--- src/rtl/generic_demux_frame_if.sv ---
// Word-in / frame-out bundle for generic_demux_frame.
// master = upstream producer plus frame consumer; slave = the assembler.
interface generic_demux_frame_if #(
  parameter int unsigned N = 2,
  parameter int unsigned K = 8
);
  localparam int unsigned NS = 1 << N;

  logic            in_valid;
  logic            in_ready;
  logic [K-1:0]    in_data;
  logic [N-1:0]    in_sel;
  logic            mode;
  logic [NS*K-1:0] D;
  logic [NS-1:0]   slot_valid;
  logic            frame_valid;
  logic            frame_ack;

  modport master (
    output in_valid, in_data, in_sel, mode, frame_ack,
    input  in_ready, D, slot_valid, frame_valid
  );

  modport slave (
    input  in_valid, in_data, in_sel, mode, frame_ack,
    output in_ready, D, slot_valid, frame_valid
  );
endinterface

--- src/rtl/generic_demux_frame.sv ---
// Sequential demultiplexer / frame assembler: steers K-bit words into 2^N slots
// and holds the completed frame until the consumer acknowledges it.
module generic_demux_frame #(
  parameter int unsigned N = 2,
  parameter int unsigned K = 8
) (
  input  logic                  clk,
  input  logic                  rst,
  generic_demux_frame_if.slave  bus
);
  localparam int unsigned NS = 1 << N;
  localparam int unsigned DW = NS * K;

  typedef enum logic [1:0] {IDLE, FILL, HOLD} state_e;

  state_e          state_q, state_d;
  logic [DW-1:0]   d_q, d_d;
  logic [NS-1:0]   slot_valid_q, slot_valid_d;
  logic [N-1:0]    ptr_q, ptr_d;
  logic            mode_q, mode_d;
  logic            in_ready_q, in_ready_d;
  logic            frame_valid_q, frame_valid_d;

  logic            accept_c;
  logic            mode_eff_c;
  logic [N-1:0]    slot_c;
  logic [NS-1:0]   slot_oh_c;

  // Slot decode; mode comes live from the port only on a frame's first word.
  always_comb begin
    accept_c   = bus.in_valid && in_ready_q;
    mode_eff_c = (state_q == IDLE) ? bus.mode : mode_q;
    slot_c     = mode_eff_c ? ptr_q : bus.in_sel;
    slot_oh_c  = '0;
    for (int unsigned i = 0; i < NS; i++) begin
      slot_oh_c[i] = (slot_c == N'(i));
    end
  end

  always_comb begin
    state_d      = state_q;
    d_d          = d_q;
    slot_valid_d = slot_valid_q;
    ptr_d        = ptr_q;
    mode_d       = mode_q;
    case (state_q)
      IDLE, FILL: begin
        if (accept_c) begin
          mode_d = mode_eff_c;
          for (int unsigned i = 0; i < NS; i++) begin
            if (slot_oh_c[i]) d_d[i*K +: K] = bus.in_data;
          end
          slot_valid_d = slot_valid_q | slot_oh_c;
          if (mode_eff_c) ptr_d = ptr_q + N'(1);
          // Overwrites in addressed mode never complete the frame on their own.
          state_d = (&slot_valid_d) ? HOLD : FILL;
        end
      end
      HOLD: begin
        if (bus.frame_ack) begin
          state_d      = IDLE;
          slot_valid_d = '0;
          ptr_d        = '0;
        end
      end
      default: state_d = IDLE;
    endcase
    in_ready_d    = (state_d != HOLD);
    frame_valid_d = (state_d == HOLD);
  end

  always_ff @(posedge clk or posedge rst) begin
    if (rst) begin
      state_q       <= IDLE;
      d_q           <= '0;
      slot_valid_q  <= '0;
      ptr_q         <= '0;
      mode_q        <= 1'b0;
      in_ready_q    <= 1'b0;
      frame_valid_q <= 1'b0;
    end else begin
      state_q       <= state_d;
      d_q           <= d_d;
      slot_valid_q  <= slot_valid_d;
      ptr_q         <= ptr_d;
      mode_q        <= mode_d;
      in_ready_q    <= in_ready_d;
      frame_valid_q <= frame_valid_d;
    end
  end

  assign bus.in_ready    = in_ready_q;
  assign bus.D           = d_q;
  assign bus.slot_valid  = slot_valid_q;
  assign bus.frame_valid = frame_valid_q;
endmodule
--- src/flat_wrapper.sv ---
// flat-port wrapper written by rule: the top's interface ports become plain ports
module generic_demux_frame_flat 
#(
  parameter int unsigned N = 2,
  parameter int unsigned K = 8
)
  (clk, rst, bus_in_valid, bus_in_data, bus_in_sel, bus_mode, bus_frame_ack, bus_in_ready, bus_D, bus_slot_valid, bus_frame_valid);
  generic_demux_frame_if #(.N(N), .K(K)) bus_i ();
  input  logic clk;
  input  logic rst;
  input wire logic [$bits(bus_i.in_valid)-1:0] bus_in_valid;
  input wire logic [$bits(bus_i.in_data)-1:0] bus_in_data;
  input wire logic [$bits(bus_i.in_sel)-1:0] bus_in_sel;
  input wire logic [$bits(bus_i.mode)-1:0] bus_mode;
  input wire logic [$bits(bus_i.frame_ack)-1:0] bus_frame_ack;
  output wire logic [$bits(bus_i.in_ready)-1:0] bus_in_ready;
  output wire logic [$bits(bus_i.D)-1:0] bus_D;
  output wire logic [$bits(bus_i.slot_valid)-1:0] bus_slot_valid;
  output wire logic [$bits(bus_i.frame_valid)-1:0] bus_frame_valid;
  assign bus_i.in_valid = bus_in_valid;
  assign bus_i.in_data = bus_in_data;
  assign bus_i.in_sel = bus_in_sel;
  assign bus_i.mode = bus_mode;
  assign bus_i.frame_ack = bus_frame_ack;
  assign bus_in_ready = bus_i.in_ready;
  assign bus_D = bus_i.D;
  assign bus_slot_valid = bus_i.slot_valid;
  assign bus_frame_valid = bus_i.frame_valid;
  generic_demux_frame #(.N(N), .K(K)) u_core (.clk(clk), .rst(rst), .bus(bus_i));
endmodule
--- config.mk ---
export PLATFORM = asap7
export DESIGN_NAME = generic_demux_frame_flat
export DESIGN_NICKNAME = d
export VERILOG_FILES = /design/src/rtl/generic_demux_frame_if.sv /design/src/rtl/generic_demux_frame.sv /design/src/flat_wrapper.sv
export SDC_FILE = /design/constraint.sdc
export NUM_CORES = 1
export LEC_CHECK = 0
export BUFFER_PORTS_ARGS = -buffer_cell BUFx2_ASAP7_75t_R
export CELL_PAD_IN_SITES_DETAIL_PLACEMENT = 0
export CELL_PAD_IN_SITES_GLOBAL_PLACEMENT = 1
export CORE_MARGIN = 3
export CORE_UTILIZATION = 45
export CORNER = TC
export CTS_CLUSTER_SIZE = 20
export DETAILED_ROUTE_END_ITERATION = 10
export GPL_TIMING_DRIVEN = 0
export PLACE_DENSITY_LB_ADDON = 0.2
export SLEW_MARGIN = 20
export SYNTH_ARGS = -nofsm -noshare
export SYNTH_HDL_FRONTEND = slang
export SYNTH_SLANG_ARGS = --single-unit
--- constraint.sdc ---
# times in ps, capacitances in fF
create_clock -name clk -period 560 [get_ports clk]
set_input_delay 28 -clock clk [delete_from_list [all_inputs] [get_ports clk]]
set_output_delay 28 -clock clk [all_outputs]
set_load 1 [all_outputs]
==> results.md <==
* M4 routed WL at around 100 um
* Area share of fa/ha/maj cells after synthesis at 0%
* CTS tree: built
* Ys async rst share at 100%
* Setup_tns at 0 ps
* Rows at 29
* CTS Buf Count at 5
* Cell taking the most area after synthesis: DFFASRHQNx1
* Period utilization at a little under three fifths
* Ys Warns at 1
* IO buf count at 52
* Routed Antenna Nets at 0
* IO Count at 53
* Finished layout cell area at 39.9 um2
* Mapped cell area at 30.7 um2
* Routed wire length at ~700 um
* Die width at 14.3 um
* Setup crit start kind: flop
* CTS Sinks at between 40 and 50
* Cells after synthesis at 210
* Fillers at 372
* Setup violators final at 0
* CP required at approximately 600 ps
* XOR/XNOR Fraction of Synth Area at 0%
* DRC at 0
* Final cell count without fillers at 382
* Largest family of logic cells by synthesized area: simple AND/OR/NAND/NOR gates
* Maximum vdd drop at about 2200 uV
* Drt pass-1 iters at 4
* Clock root buffer: BUFx2
* Die ar. at around 200 um2
* Crit. End Element: flop
* Area grow syn2layout at 29.9%
* Max Freq at 3200 MHz
* Synth Flop Type: DFFASRHQNx1
* Final WS setup at between 200 and 250 ps
* Relative slew slack at a little over two thirds
* Status: completed
* GPL Wtd Cong at around 0.55
* R2R depth at 9
* Layout cell share with drive strength beyond 1 at a little under two fifths
* Vias in the first global route at just under 2000
* PD cells at about 12000 nW/um2
* Seq/Total Area, Yosys at between 50 and 60%
* Crit path DAT at ~350 ps
* Post-synthesis simple-gate area fraction at a little under a fifth
* Routed wl M3 at ~300 um
* Setup CP Type: flop to flop
* Worst-margin pin slew at 95.5 ps
* Max clock buf depth at 2
* GRT Resource Usage Total at 4.10%
* GRT overflow at 0
* DR vias at 2123
* Synth cell count leaders: INVx1, DFFASRHQNx1, NAND2x1
* First-pass GRT wire length at about 1100 um
* Post-cts sizing count at 0
* Unrepaired setup endpoints after global routing: false
* Largest net degree at the start of global routing at 24
* Vias per cell at 5.56
* Top cells by area, synth: DFFASRHQNx1, OA21x2, NAND2x1
* Final min period at about 310 ps
* WL per Instance at between 1.5 and 2 um
* Antenna Cells at 0
* Initial DRC count at 64
* Area taken by flip-flops and latches at 15.9 um2
* Post-placement cell count at around 360
* Worst-path clk slew at 41 ps
* Post-placement cell area at 38.3 um2
* Starting density of the core at between 40% and 50%
* Synth cell types at 25
* Yosys reg bits at 42
* Detail Placement HPWL at 534 um
* Avg Cell Area, Syn at ~0.15 um2
* Core area at 64.3 um2
* Skew-Pair Late Insertion Delay at 54 ps
* Max-capacitance violation count at 0
* Final Net Count at about 340
* Fin. max-slew vios at 0
* Multi-input gate area at roughly 11 um2
* Layout Skew at around 5 ps
* DRT M2 WL at 253 um
* Pre-CTS WS at around 260 ps
* Worst Hold Class: primary input to asynchronous set/reset pin
* DIE HEIGHT at between 10 and 15 um
* Final hold vios at 0
* Pleak at roughly 0.029 uW
* Compound-Gate Fraction of Synth Area at between 10% and 20%
* Post-CTS Setup Repair Bufs at 0
* Most frequent cell after synthesis: INVx1
* Crit Path Max Fanout at 10
* Area fraction of the dominant cell type after synthesis at 51.8%
* H-tree levels at 2
-- where the power goes --
| part | internal (uW) | total, uW | leakage (uW) | switching, uW |
|---|---|---|---|---|
| sequential | 151 | 183 | 0.00797 | 32.6 |
| combinational | 135 | 245 | 0.0199 | 110 |
| clock | 19.5 | 48.7 | 0.000844 | 29.3 |
| total | 305 | 477 | 0.0287 | 172 |
-- placed cells by master (no fill, tap or decap), drive strengths merged, types with 2 or more instances in the layout --
| cell | netlist | final |
|---|---|---|
| OR3 | 9 | 9 |
| AO32 | 4 | 4 |
| AND3 | 5 | 5 |
| AND2 | 3 | 3 |
| AOI21 | 3 | 3 |
| BUF | 10 | 82 |
| OR5 | 2 | 2 |
| AO21 | 6 | 6 |
| NOR2 | 2 | 2 |
| INV | 45 | 46 |
| OAI22 | 2 | 2 |
| NAND2 | 38 | 38 |
| DFFASRHQN | 42 | 42 |
| OA21 | 33 | 33 |
| TIEHI | 1 | 42 |
-- what timing repair did --
item,in CTS,in global routing
setup endpoints to repair,0,0
hold buffers,12,0
endpoints found under the hold margin,54,0
-- worst max-delay path, cell delays in order (launching register included) --
cell	delay [ps]
DFFASRHQNx1	67
BUFx6f	27
NAND3x1	18
AO21x1	35
NAND2x1	26
OR3x1	33
BUFx3	28
BUFx6f	27
NAND2x1	12
OA21x2	23
-- kinds of logic (layout without fill, tap and decap cells) --
logic type / Yosys count / in the layout
simple gates: 61 / 61
buf+inv: 55 / 128
compound gates: 51 / 51
flops: 42 / 42
other cells: 1 / 42
-- final timing paths --
kind                                                     end                        start  slack, ps
worst max-delay path             u_core.bus.D[9]$_DFFE_PP0P_  u_core.state_q[0]$_DFF_PP0_        247
worst min-delay path             u_core.bus.D[2]$_DFFE_PP0P_                          rst          2
worst max register to register   u_core.bus.D[9]$_DFFE_PP0P_  u_core.state_q[0]$_DFF_PP0_        247
worst min register to register   u_core.ptr_q[1]$_DFFE_PP0P_  u_core.ptr_q[1]$_DFFE_PP0P_         61
max in group asynchronous       u_core.bus.D[28]$_DFFE_PP0P_                          rst        484
min in group clk                 u_core.bus.D[8]$_DFFE_PP0P_               bus_in_data[0]          9
-- sequential cells by signal, summed over array words and instances (netlist names) --
signal,cells
u_core.bus.D,32
u_core.bus.frame_valid,1
u_core.bus.in_ready,1
u_core.bus.slot_valid,4
u_core.mode_q,1
u_core.ptr_q,2
u_core.state_q,1
-- final cells by class --
cell class / count / area share (%)
buffer: 10 / 4.39
clock inverter: 1 / 0.256
clock buffer: 7 / 1.61
sequential: 42 / 39.9
tie: 42 / 4.61
multi-input combinational: 112 / 27.6
inverter: 45 / 5.01
tap: 58 / 4.24
timing repair buffer: 65 / 12.4
-- metal layers --
metal / vias to the layer above / GRT usage, % / part of all wire [%]
M2: 1109 / 8.75 / 36
M1: 844 / - / -
M3: 136 / 7.04 / 43
M5: 0 / 1.73 / 5.6
M4: 34 / 2.73 / 15
M7: - / 0 / 0
M6: 0 / 0 / 0
-- per-stage QoR --
step / total power, uW / utilization, % / hold slack, ps
after floorplan: 367 / - / 23.1
after global placement: 431 / 59.1 / 44.5
after detailed placement: 434 / 59.6 / 44.1
after CTS: 483 / 62.1 / 1.80
after global routing: 499 / 62.1 / 2.20
final: 477 / 62.1 / 2.39
(Power assumes the default switching activity.)
